### src/rtl/mips_pkg.sv
// Shared definitions for the multicycle MIPS control unit: opcode and funct
// codes, FSM state type, ALU control codes and datapath mux encodings.
package mips_pkg;

    // Opcodes (instruction[31:26])
    localparam logic [5:0] OpRtype = 6'b000000;
    localparam logic [5:0] OpLw    = 6'b100011;
    localparam logic [5:0] OpSw    = 6'b101011;
    localparam logic [5:0] OpBeq   = 6'b000100;
    localparam logic [5:0] OpBne   = 6'b000101;
    localparam logic [5:0] OpAddi  = 6'b001000;
    localparam logic [5:0] OpJ     = 6'b000010;

    // R-type funct codes (instruction[5:0])
    localparam logic [5:0] FnAdd = 6'b100000;
    localparam logic [5:0] FnSub = 6'b100010;
    localparam logic [5:0] FnAnd = 6'b100100;
    localparam logic [5:0] FnOr  = 6'b100101;
    localparam logic [5:0] FnSlt = 6'b101010;

    typedef enum logic [3:0] {
        StFetch,
        StDecode,
        StMemAdr,
        StMemRd,
        StMemWb,
        StMemWr,
        StExecute,
        StAluWb,
        StBranch,
        StAddiExec,
        StAddiWb,
        StJump,
        StError
    } state_t;

    typedef enum logic [2:0] {
        AluAnd = 3'b000,
        AluOr  = 3'b001,
        AluAdd = 3'b010,
        AluSub = 3'b110,
        AluSlt = 3'b111
    } alu_control_t;

    typedef enum logic [1:0] {
        AluOpAdd   = 2'b00,
        AluOpSub   = 2'b01,
        AluOpFunct = 2'b10
    } alu_op_t;

    // ALU operand B select
    localparam logic [1:0] SrcBReg    = 2'b00;
    localparam logic [1:0] SrcBFour   = 2'b01;
    localparam logic [1:0] SrcBImm    = 2'b10;
    localparam logic [1:0] SrcBImmSh2 = 2'b11;

    // Next-PC select
    localparam logic [1:0] PcSrcAlu    = 2'b00;
    localparam logic [1:0] PcSrcAluOut = 2'b01;
    localparam logic [1:0] PcSrcJump   = 2'b10;

endpackage

### src/rtl/mips_alu_decoder.sv
// Combinational ALU decoder: ALUOp from the main FSM plus the R-type funct
// field select the ALU operation. funct_valid flags an unknown funct when
// ALUOp requests funct decoding; unknown functs fall back to add.
module mips_alu_decoder
    import mips_pkg::*;
(
    input  logic [1:0] alu_op,
    input  logic [5:0] funct,
    output logic [2:0] alu_control,
    output logic       funct_valid
);

    // Map ALUOp/funct to an ALU operation code.
    always_comb begin
        alu_control = AluAdd;
        funct_valid = 1'b1;
        unique case (alu_op)
            AluOpAdd: alu_control = AluAdd;
            AluOpSub: alu_control = AluSub;
            AluOpFunct: begin
                case (funct)
                    FnAdd:   alu_control = AluAdd;
                    FnSub:   alu_control = AluSub;
                    FnAnd:   alu_control = AluAnd;
                    FnOr:    alu_control = AluOr;
                    FnSlt:   alu_control = AluSlt;
                    default: begin
                        alu_control = AluAdd;
                        funct_valid = 1'b0;
                    end
                endcase
            end
            default: alu_control = AluAdd;
        endcase
    end

endmodule

### src/rtl/mips_control_unit.sv
// Multicycle MIPS main control unit: Moore FSM driving datapath selects and
// enables for lw, sw, R-type, beq, addi and j. The only Mealy path is the ALU
// zero flag into pc_en during BRANCH.
// Optional feature: define MIPS_BNE_EN to decode bne (opcode 000101) through
// the BRANCH state; otherwise bne is an illegal opcode.
module mips_control_unit
    import mips_pkg::*;
#(
    parameter bit STRICT_DECODE = 1'b1
) (
    input  logic       clk,
    input  logic       rst_n,
    input  logic [5:0] opcode,
    input  logic [5:0] funct,
    input  logic       zero,
    output logic       iord,
    output logic       ir_write,
    output logic       mem_write,
    output logic       reg_write,
    output logic       reg_dst,
    output logic       mem_to_reg,
    output logic       alu_src_a,
    output logic [1:0] alu_src_b,
    output logic [1:0] pc_src,
    output logic [2:0] alu_control,
    output logic       pc_en,
    output logic       illegal_op
);

    state_t     state_q, state_d;
    logic [1:0] alu_op;
    logic       alu_en;
    logic [2:0] dec_control;
    logic       funct_valid;
    logic       pc_write, branch_eq, branch_ne;
    logic       ir_write_raw, mem_write_raw, reg_write_raw, illegal_raw;

    mips_alu_decoder u_alu_decoder (
        .alu_op      (alu_op),
        .funct       (funct),
        .alu_control (dec_control),
        .funct_valid (funct_valid)
    );

    // State register; reset returns to FETCH asynchronously.
    always_ff @(posedge clk or negedge rst_n) begin
        if (!rst_n) begin
            state_q <= StFetch;
        end else begin
            state_q <= state_d;
        end
    end

    // Next state: opcode dispatch in DECODE, funct legality check in EXECUTE.
    always_comb begin
        state_d = state_q;
        unique case (state_q)
            StFetch:  state_d = StDecode;
            StDecode: begin
                case (opcode)
                    OpLw, OpSw: state_d = StMemAdr;
                    OpRtype:    state_d = StExecute;
                    OpBeq:      state_d = StBranch;
`ifdef MIPS_BNE_EN
                    OpBne:      state_d = StBranch;
`endif
                    OpAddi:     state_d = StAddiExec;
                    OpJ:        state_d = StJump;
                    default:    state_d = STRICT_DECODE ? StError : StFetch;
                endcase
            end
            StMemAdr:   state_d = (opcode == OpLw) ? StMemRd : StMemWr;
            StMemRd:    state_d = StMemWb;
            StMemWb:    state_d = StFetch;
            StMemWr:    state_d = StFetch;
            // Unknown funct without strict decode: add executes, write-back skipped.
            StExecute:  state_d = funct_valid ? StAluWb
                                              : (STRICT_DECODE ? StError : StFetch);
            StAluWb:    state_d = StFetch;
            StBranch:   state_d = StFetch;
            StAddiExec: state_d = StAddiWb;
            StAddiWb:   state_d = StFetch;
            StJump:     state_d = StFetch;
            StError:    state_d = StError;
            default:    state_d = StFetch;
        endcase
    end

    // Moore outputs per state; everything not named in a state stays 0.
    always_comb begin
        iord          = 1'b0;
        ir_write_raw  = 1'b0;
        mem_write_raw = 1'b0;
        reg_write_raw = 1'b0;
        reg_dst       = 1'b0;
        mem_to_reg    = 1'b0;
        alu_src_a     = 1'b0;
        alu_src_b     = SrcBReg;
        pc_src        = PcSrcAlu;
        alu_op        = AluOpAdd;
        alu_en        = 1'b0;
        pc_write      = 1'b0;
        branch_eq     = 1'b0;
        branch_ne     = 1'b0;
        illegal_raw   = 1'b0;
        unique case (state_q)
            StFetch: begin
                ir_write_raw = 1'b1;
                alu_src_b    = SrcBFour;
                alu_en       = 1'b1;
                pc_write     = 1'b1;
            end
            StDecode: begin
                alu_src_b = SrcBImmSh2;
                alu_en    = 1'b1;
            end
            StMemAdr, StAddiExec: begin
                alu_src_a = 1'b1;
                alu_src_b = SrcBImm;
                alu_en    = 1'b1;
            end
            StMemRd: iord = 1'b1;
            StMemWb: begin
                mem_to_reg    = 1'b1;
                reg_write_raw = 1'b1;
            end
            StMemWr: begin
                iord          = 1'b1;
                mem_write_raw = 1'b1;
            end
            StExecute: begin
                alu_src_a = 1'b1;
                alu_op    = AluOpFunct;
                alu_en    = 1'b1;
            end
            StAluWb: begin
                reg_dst       = 1'b1;
                reg_write_raw = 1'b1;
            end
            StBranch: begin
                alu_src_a = 1'b1;
                alu_op    = AluOpSub;
                alu_en    = 1'b1;
                pc_src    = PcSrcAluOut;
`ifdef MIPS_BNE_EN
                // IR is not rewritten in BRANCH, so opcode still names the branch kind.
                if (opcode == OpBne) begin
                    branch_ne = 1'b1;
                end else begin
                    branch_eq = 1'b1;
                end
`else
                branch_eq = 1'b1;
`endif
            end
            StAddiWb: reg_write_raw = 1'b1;
            StJump: begin
                pc_src   = PcSrcJump;
                pc_write = 1'b1;
            end
            StError: illegal_raw = 1'b1;
            default: ;
        endcase
    end

    assign alu_control = alu_en ? dec_control : 3'b000;

    // Write enables are held off combinationally for the whole reset pulse.
    assign ir_write   = ir_write_raw & rst_n;
    assign mem_write  = mem_write_raw & rst_n;
    assign reg_write  = reg_write_raw & rst_n;
    assign illegal_op = illegal_raw & rst_n;
    assign pc_en      = (pc_write | (branch_eq & zero) | (branch_ne & ~zero)) & rst_n;

endmodule

### config.mk
export PLATFORM = ihp-sg13g2
export DESIGN_NAME = mips_control_unit
export DESIGN_NICKNAME = d
export VERILOG_FILES = /design/src/rtl/mips_pkg.sv /design/src/rtl/mips_alu_decoder.sv /design/src/rtl/mips_control_unit.sv
export SDC_FILE = /design/constraint.sdc
export NUM_CORES = 1
export LEC_CHECK = 0
export BUFFER_PORTS_ARGS = -buffer_cell sg13g2_buf_2
export CAP_MARGIN = 20
export CORE_AREA = 24 24 87 90
export DETAILED_ROUTE_END_ITERATION = 8
export DIE_AREA = 0 0 111 114
export MAX_ROUTING_LAYER = Metal4
export PLACE_DENSITY = 0.55
export SLEW_MARGIN = 10
export SYNTH_ARGS = -nofsm -noshare
export SYNTH_HDL_FRONTEND = slang
export SYNTH_SLANG_ARGS = --single-unit
### constraint.sdc
create_clock -name clk -period 2 [get_ports clk]
set_input_delay 0.2 -clock clk [delete_from_list [all_inputs] [get_ports clk]]
set_output_delay 0.2 -clock clk [all_outputs]
set_load 0.02 [all_outputs]
==> metrics.cfg, run 1 <==
[outcome]
outcome = finished, final reports clean

[finish]
drive_gt1_share_pct = 26.9
area_delta_synth_final_pct = 24.1
top_regs = state_q: 4 flops
largest_reg_flops = 4
diodes = 0
regMostFlops = state_q
nets = 147
stdcell_area_sq_um = 1360

[worst_setup_path]
cp_max_fo = 8
crit_path_max_incr_delay_ns = 0.23
required_ns = 1.80
critical_path.startpoint_type = register
worstPathCellList = buf_1 -> nand2b_1 -> nor2_1 -> nand3_1 -> a21oi_1 -> buf_2
crit_slowest_cell = dfrbpq_1
crit_type = register to output pin
end_kind = output pin
arrival_ns = 1.10

[floorplanning]
core-area_sq_um = 3800
die-area_sq_um = 12700
fp.dieW_microns = 111
start_util_pct = 28.7
num_rows = 16
tap_cells = 0
die_h_microns = 114
pin_count = 31

[yosys]
synth-main-ff-cell = dfrbpq_1
synthCells = 95
synth.most_common_cell = nor2_1
syn_nets = 110
synth_top_cell_by_area = dfrbpq_1
synth_common_cells = nor2_1 (13), nand2_1 (10), nor3_1 (9)
syn_area_sq_um = 1090
synth_cell_type_count = 26
synthTopCellsByArea = dfrbpq_1 (18%), nor2_1 (8.6%), nor3_1 (7.5%)
synth_top_area_share_pct = 17.9
yosysWarnings = 1
synth_sequential_area_ratio_pct = 17.9
ys_ff_latch = 4
avgSynthCellArea_sq_um = 11.5

[route]
wire_per_inst_microns = 23.1
drcViolationCount = 0
vias_per_cell = 5.72
antenna_left = 0
routed_wl_mm = 3.00
num_vias = 744
drt_pass1_iterations = 4
drt-initial-drc-count = 24

[power]
irDropWorstVdd_uv = 2860
p_leak_nw = 156
powerDensity_nw_per_um2 = 475

[flow_run]
drv_cap = 0

[timing]
max_freq_ghz = 0.771
slew_viol_final = 0
fin_ws_ns = 0.702
holdWs_ns = 0.298
tightest_slew_ns = 0.160
finClkSkew_ns = 0.00256
grt_setup_unrepaired = no
hold_violations = 0
tns_ns = 0
period_needed_ns = 1.30
setup_viol = 0
maxSlewHeadroom_pct = 93.6
drv_fanout = 0
timing.final.crit_share_pct = 64.9

[grt]
grt_util_all_layers_pct = 4.84
grt_first_pass_wirelength_mm = 4.84
grt_pass1_vias = 809
grt_antenna_before_repair = 0
overflow = 0
grt_max_degree = 9

[clock_network]
clkTransAtPathRegs_ns = 0.03
cts-buffers-inserted = 3
cts_sinks = 4
clockBufferDepth = 2
clk_latency_ns = 0.14
ctsHtreeMaxLevel = 1
cts_tree = built
cts_setup_buffers = 0
cts-resized-gates = 0
cts_hold_buffers = 0
root_buffer = buf_2

[place]
gp_congestion = 0.631
dp_worst_setup_slack_ns = 0.837
place_area_sq_um = 1330
numPortBuffers = 30
detailed_place_hpwl_mm = 2.58

[worst_hold_path]
hp-class = input port to async pin

-- kinds of logic after synthesis --
logic type	count (synthesis)	share of synthesized area [%]
simple gates	63	51.7
compound gates	15	13.8
buf+inv	8	9.30
flops	4	17.9
xor+xnor	3	3.99
mux	2	3.32
-- final timing paths --
check                                           from              endpoint  slack [ns]  cells past startpoint
worst max-delay path            state_q[2]$_DFF_PN0_        alu_control[2]        0.70                      6
worst min-delay path                           rst_n  state_q[1]$_DFF_PN0_        0.30                      1
max in group asynchronous                      rst_n  state_q[2]$_DFF_PN0_        1.68                      1
worst min register to register  state_q[0]$_DFF_PN0_  state_q[2]$_DFF_PN0_        0.35                      2
min in group clk                           opcode[4]  state_q[2]$_DFF_PN0_        0.32                      3
worst max register to register  state_q[3]$_DFF_PN0_  state_q[1]$_DFF_PN0_        1.01                      5
-- layout make-up --
type	count	area, sq um
fill	273	2450
multi-input combinational	83	795
timing repair buffer	36	316
sequential	4	196
clock buffer	3	27.2
inverter	4	21.8
-- layout by cell type (no fill, tap or decap), types with 2 or more instances in the layout --
cell type,n
nor2_1,13
a21oi_1,3
dfrbpq_1,4
nand2_1,10
nand3_1,6
nor4_1,3
nor3_1,9
o21ai_1,7
xnor2_1,2
nand4_1,2
nand2b_1,5
buf_1,6
and2_1,4
a22oi_1,3
mux2_1,2
buf_2,33
and3_1,2
nor2b_1,2
or2_1,4
inv_1,4
-- per-stage QoR --
step                      util [%]  instances  power, mW
after detailed placement      34.9        127      0.603
after global placement        34.9        127      0.604
after CTS                     35.6        130      0.654
after global routing          35.6        130      0.712
final                         35.6        130      0.644
after floorplan                  -         95      0.489
-- power by group --
group	internal (mW)	switching, mW	total [mW]
clock network	0.0292	0.0200	0.0493
registers	0.154	0.0247	0.179
logic	0.165	0.250	0.416
-- per-layer routing --
layer / up-vias / wire length (microns) / GRT usage [%]
Metal2: 328 / 1620 / 8.56
Metal5: - / 0 / -
Metal1: 404 / - / -
Metal3: 12 / 1350 / 5.66
Metal4: 0 / 24 / 0
-- critical path: cells and delay by family, from the launching register on --
family	cells	cell delay, ns
simple gates	3	0.34
compound gates	1	0.09
flops	1	0.23
buf+inv	2	0.29
(Power assumes the default switching activity.)
==> inputs of run 2 (changes only) <==
--- a/config.mk
+++ b/config.mk
@@ -11,7 +11,7 @@
 export DETAILED_ROUTE_END_ITERATION = 8
 export DIE_AREA = 0 0 111 114
 export MAX_ROUTING_LAYER = Metal4
-export PLACE_DENSITY = 0.55
+export PLACE_DENSITY = 0.57
 export SLEW_MARGIN = 10
 export SYNTH_ARGS = -nofsm -noshare
 export SYNTH_HDL_FRONTEND = slang
==> constraint.sdc (replaced) <==
create_clock -name clk -period 1.18 [get_ports clk]
set_input_delay 0.118 -clock clk [delete_from_list [all_inputs] [get_ports clk]]
set_output_delay 0.118 -clock clk [all_outputs]
set_load 0.02 [all_outputs]
==> run 2 against run 1 <==
Effect of this change:
- first-iteration DRC count grew 50%
- via count grew 2.4%
- clock-buffer cell count is the same
- die area is the same
- sequential share of layout area shrank 0.096 points
- core utilization grew 0.24 points
- clock power grew 69%
- critical path type unchanged
- highest routed layer unchanged
==> metrics.cfg, run 2 (same netlist as run 1, synthesis figures left out) <==
[outcome]
outcome = finished, final reports clean

[power]
internal_power_mw = 0.599  ; +72%
p_seq_share_pct = 28.8  ; +1.0 points
irDropWorstVdd_uv = 4800  ; +68%
pwr-share-clk_pct = 7.5  ; -0.2 points
p_total_mw = 1.11  ; +72%
power_switching_mw = 0.506  ; +72%
combPwrFrac_pct = 63.7  ; -0.8 points
p_leak_nw = 154  ; -1.1%
switching_share_pct = 45.8  ; about the same
powerDensity_nw_per_um2 = 810  ; +70%

[floorplanning]
die-area_sq_um = 12700  ; unchanged
start_util_pct = 28.7  ; unchanged
tap_cells = 0  ; unchanged
fp.dieW_microns = 111  ; unchanged
core-area_sq_um = 3800  ; unchanged
num_rows = 16  ; unchanged
pin_count = 31  ; unchanged
die_h_microns = 114  ; unchanged

[grt]
overflow = 0  ; unchanged
use_metal4_pct = 0  ; unchanged
grt_max_degree = 9  ; unchanged
grt_first_pass_wirelength_mm = 5.07  ; +4.8%
grt_pass1_vias = 802  ; -0.87%
grt_util_all_layers_pct = 5.00  ; +0.16 points
use_metal3_pct = 5.26  ; -0.40 points
grt_busiest_layer = Metal2
grt_antenna_before_repair = 0  ; unchanged
grt_util_metal2_pct = 9.64  ; +1.1 points

[finish]
nets = 147  ; unchanged
diodes = 0  ; unchanged
final_cell_mix = buf_2 (34), nor2_1 (13), nand2_1 (10)
top_regs = state_q: 4 flops
final_common_cell = buf_2
fin_cells = 130  ; unchanged
drive_gt1_share_pct = 29.2  ; +2.3 points
regMostFlops = state_q
largest_reg_flops = 4  ; unchanged
final_util_pct = 35.9  ; +0.24 points
stdcell_area_sq_um = 1360  ; +0.67%
area_delta_synth_final_pct = 24.9

[place]
numPortBuffers = 30  ; unchanged
dp_worst_setup_slack_ns = 0.228  ; -0.608 ns
detailed_place_hpwl_mm = 2.62  ; +1.5%
gp_congestion = 0.639  ; +1.2%
placed_cells = 127  ; unchanged
place_area_sq_um = 1330  ; +0.14%

[worst_setup_path]
required_ns = 1.06  ; -0.74 ns
critical_path.startpoint_type = register
cp_max_fo = 8  ; unchanged
crit_type = register to output pin
end_kind = output pin
arrival_ns = 0.95  ; -0.15 ns

[clock_network]
cts_setup_buffers = 0  ; unchanged
clkTransAtPathRegs_ns = 0.03  ; about the same
clockBufferDepth = 2  ; unchanged
cts_tree = built
root_buffer = buf_2
cts_sinks = 4  ; unchanged
cts-buffers-inserted = 3  ; unchanged
ctsHtreeMaxLevel = 1  ; unchanged
clk_latency_ns = 0.14  ; about the same

[flow_run]
drv_cap = 0  ; unchanged

[route]
drt-initial-drc-count = 36  ; +50%
num_vias = 762  ; +2.4%
antenna_left = 0  ; unchanged
wire_per_inst_microns = 23.4  ; +1.4%
routed_wl_mm = 3.04  ; +1.4%
drcViolationCount = 0  ; unchanged
vias_per_cell = 5.86  ; +2.4%
drt_pass1_iterations = 4  ; unchanged

[timing]
hold_violations = 0  ; unchanged
timing.final.crit_share_pct = 90.2
grt_setup_unrepaired = no
max_freq_ghz = 0.940
maxSlewHeadroom_pct = 91.8  ; -1.9 points
fin_ws_ns = 0.116  ; -0.587 ns
period_needed_ns = 1.06
setup_viol = 0  ; unchanged
slew_viol_final = 0  ; unchanged
finClkSkew_ns = 0.00268  ; +0.000124 ns
holdWs_ns = 0.216  ; -0.0816 ns
tightest_slew_ns = 0.207  ; +0.0466 ns
drv_fanout = 0  ; unchanged
tns_ns = 0  ; unchanged

[worst_hold_path]
hp-class = input port to async pin

==> run 2: repair_timing <==
item	CTS	global route
hold buffers	0	0
resized for setup	0	2
setup endpoints to repair	0	1
==> run 2: final cells by class <==
type	instances	area, sq um
fillers	278	2440
repair buffers	36	318
flip-flops and latches	4	196
clock buffers	3	27.2
inverters	4	23.6
multi-input cells	83	800
==> run 2: worst max-delay path, cell delays in order, from the launching register on <==
cell	delay, ns
dfrbpq_1	0.22
buf_1	0.16
nor2_1	0.11
nand2_1	0.11
a21oi_1	0.09
buf_2	0.11
==> run 2: final timing paths <==
path | from | to | slack (ns) | cells after the start
worst max-delay path | state_q[3]$_DFF_PN0_ | alu_src_b[1] | 0.12 | 5
worst min-delay path | rst_n | state_q[3]$_DFF_PN0_ | 0.22 | 1
worst max register to register | state_q[3]$_DFF_PN0_ | state_q[1]$_DFF_PN0_ | 0.20 | 5
worst min register to register | state_q[0]$_DFF_PN0_ | state_q[2]$_DFF_PN0_ | 0.37 | 2
max in group asynchronous | rst_n | state_q[0]$_DFF_PN0_ | 0.94 | 1
min in group clk | opcode[5] | state_q[0]$_DFF_PN0_ | 0.24 | 4
==> run 2: power by group through the flow <==
stage / clock network [mW] / registers, mW / logic, mW
4_1_cts: 0.0867 / 0.318 / 0.713
6_report: 0.0834 / 0.318 / 0.704
2_1_floorplan: 0 / 0.296 / 0.533
3_5_place_dp: 0 / 0.319 / 0.711
3_3_place_gp: 0 / 0.317 / 0.711
5_1_grt: 0.0963 / 0.328 / 0.794
==> run 2: per-layer routing <==
layer | wire [microns] | vias to the layer above
Metal5 | 0 | -
Metal4 | 27 | 0
Metal3 | 1360 | 6
Metal2 | 1650 | 350
Metal1 | - | 406
==> inputs of run 3 (changes only) <==
--- a/config.mk
+++ b/config.mk
@@ -7,11 +7,13 @@
 export LEC_CHECK = 0
 export BUFFER_PORTS_ARGS = -buffer_cell sg13g2_buf_2
 export CAP_MARGIN = 20
-export CORE_AREA = 24 24 87 90
+export CELL_PAD_IN_SITES_DETAIL_PLACEMENT = 1
+export CELL_PAD_IN_SITES_GLOBAL_PLACEMENT = 2
+export CORE_MARGIN = 24
+export CORE_UTILIZATION = 24
 export DETAILED_ROUTE_END_ITERATION = 8
-export DIE_AREA = 0 0 111 114
 export MAX_ROUTING_LAYER = Metal4
-export PLACE_DENSITY = 0.57
+export PLACE_DENSITY = 0.81
 export SLEW_MARGIN = 10
 export SYNTH_ARGS = -nofsm -noshare
 export SYNTH_HDL_FRONTEND = slang
==> run 3 against run 2 <==
Effect of this change:
- core utilization shrank 4.3 points
- setup slack improved by 0.018 ns
- sequential power barely moved
- critical path depth stayed put
- first-iteration DRC count rose by 5.6%
- cell count did not move
- critical endpoint is now alu_control[2]
==> metrics.cfg, run 3 (same netlist as run 1, synthesis figures left out) <==
[outcome]
outcome = finished, final reports clean

[place]
gp_congestion = 0.673  ; +5.4%
place_area_sq_um = 1330  ; unchanged
numPortBuffers = 30  ; unchanged
detailed_place_hpwl_mm = 2.84  ; +8.5%

[finish]
final_common_cell = buf_2
top_regs = state_q: 4 flops
diodes = 0  ; unchanged
final_cell_mix = buf_2 (35), nor2_1 (13), nand2_1 (10)
largest_reg_flops = 4  ; unchanged
area_delta_synth_final_pct = 24.9  ; unchanged
nets = 147  ; unchanged
drive_gt1_share_pct = 29.2  ; unchanged
stdcell_area_sq_um = 1360  ; unchanged
regMostFlops = state_q

[timing]
grt_setup_unrepaired = no
max_freq_ghz = 0.956  ; +1.8%
setup_viol = 0  ; unchanged
maxSlewHeadroom_pct = 93.0  ; +1.2 points
hold_violations = 0  ; unchanged
slew_viol_final = 0  ; unchanged
timing.final.crit_share_pct = 88.6  ; -1.6 points
drv_fanout = 0  ; unchanged
tightest_slew_ns = 0.176  ; -0.0308 ns
period_needed_ns = 1.05  ; -0.0185 ns
tns_ns = 0  ; unchanged
finClkSkew_ns = 0.00105  ; -0.00163 ns

[worst_setup_path]
arrival_ns = 0.93  ; -0.02 ns
end_kind = output pin
cp_max_fo = 6  ; -2
crit_slowest_cell = dfrbpq_1
required_ns = 1.06  ; about the same
crit_path_max_incr_delay_ns = 0.24  ; +0.02 ns
crit_type = register to output pin
critical_path.startpoint_type = register
path_buf_inv = 1  ; -1
worstPathCellList = nand2b_1 -> nor2_1 -> nand3_1 -> a21oi_1 -> buf_2
crit_family = simple AND/OR/NAND/NOR gates

[floorplanning]
tap_cells = 0  ; unchanged
fp.dieW_microns = 115  ; +4.0%
core-area_sq_um = 4320  ; +14%
die_h_microns = 115  ; +1.3%
start_util_pct = 25.3  ; -3.4 points
die-area_sq_um = 13300  ; +5.4%
pin_count = 31  ; unchanged
num_rows = 17  ; +1

[route]
wire_per_inst_microns = 25.3  ; +8.2%
drt-initial-drc-count = 38  ; +5.6%
antenna_left = 0  ; unchanged
num_vias = 751  ; -1.4%
routed_wl_mm = 3.29  ; +8.2%
drcViolationCount = 0  ; unchanged
vias_per_cell = 5.78  ; -1.4%
drt_pass1_iterations = 4  ; unchanged

[grt]
grt_max_degree = 9  ; unchanged
grt_util_all_layers_pct = 4.87  ; -0.13 points
grt_antenna_before_repair = 0  ; unchanged
grt_pass1_vias = 830  ; +3.5%
grt_first_pass_wirelength_mm = 5.43  ; +7.1%
overflow = 0  ; unchanged

[power]
combPwrFrac_pct = 64.6  ; +0.9 points
p_seq_share_pct = 28.2  ; -0.6 points
power_switching_mw = 0.512  ; +1.2%
p_leak_nw = 174  ; +13%
switching_share_pct = 46.0  ; +0.17 points
internal_power_mw = 0.602  ; +0.45%
irDropWorstVdd_uv = 4540  ; -5.5%
powerDensity_nw_per_um2 = 817  ; +0.78%
pwr-share-clk_pct = 7.2  ; -0.3 points

[clock_network]
root_buffer = buf_2
cts_sinks = 4  ; unchanged
ctsHtreeMaxLevel = 1  ; unchanged
clkTransAtPathRegs_ns = 0.03  ; about the same
clk_latency_ns = 0.13  ; about the same
cts_hold_buffers = 0  ; unchanged
cts-buffers-inserted = 3  ; unchanged
clockBufferDepth = 2  ; unchanged
cts_tree = built

[worst_hold_path]
hp-class = input port to async pin

[flow_run]
drv_cap = 0  ; unchanged

==> run 3: changes by cell type in the layout (fill, tap and decap cells not counted) <==
| cell | before | now |
|---|---|---|
| inv_2 | 1 | 0 |
| buf_2 | 34 | 35 |
| buf_1 | 5 | 4 |
| inv_1 | 3 | 4 |
==> run 3: area by class of cell <==
type,instances,area (sq um)
sequential,4,196
inverter,4,21.8
clock buffer,3,27.2
multi-input combinational,83,800
timing repair buffer,36,319
fill,359,2950
==> run 3: final timing paths <==
check                                     start  slack, ns  cells after the start              endpoint
setup / recovery           state_q[2]$_DFF_PN0_       0.13                      5        alu_control[2]
hold reg to reg            state_q[0]$_DFF_PN0_       0.50                      3  state_q[2]$_DFF_PN0_
hold / removal                            rst_n       0.22                      1  state_q[2]$_DFF_PN0_
min in group clk                      opcode[4]       0.25                      3  state_q[2]$_DFF_PN0_
setup reg to reg           state_q[3]$_DFF_PN0_       0.21                      5  state_q[1]$_DFF_PN0_
max in group asynchronous                 rst_n       0.94                      1  state_q[0]$_DFF_PN0_
==> run 3: through the flow <==
stage	utilization [%]	setup slack, ns	hold slack, ns	instances	total power [mW]
finish	31.6	0.134	0.222	130	1.11
global route	31.6	0.00919	0.220	130	1.23
CTS	31.4	0.102	0.222	130	1.12
detailed placement	30.8	0.205	0.363	127	1.04
global placement	30.8	0.196	0.365	127	1.03
floorplan	-	0.272	0.215	95	0.829
==> run 3: power by group through the flow <==
stage	clock network [mW]	registers (mW)	logic, mW
final	0.0799	0.315	0.720
after global routing	0.0950	0.326	0.811
after CTS	0.0828	0.314	0.725
after detailed placement	0	0.315	0.723
after global placement	0	0.315	0.713
after floorplan	0	0.296	0.533
==> run 3: worst reg2reg max path: cells and delay by family, from the launching register on <==
| kind | cells | stage delay (ns) |
|---|---|---|
| simple gates | 4 | 0.49 |
| buf+inv | 1 | 0.14 |
| flops | 1 | 0.22 |
==> run 3: layer usage <==
metal,wire (microns),up-vias,global-route usage (%)
Metal2,1810,342,8.37
Metal3,1470,4,5.92
Metal5,0,-,-
Metal1,-,405,-
Metal4,10,0,0
==> run 3: timing repair <==
| action | CTS | global route |
|---|---|---|
| gates resized for setup | 0 | 2 |
| setup buffers | 0 | 0 |
| endpoints found under the setup margin | 0 | 2 |
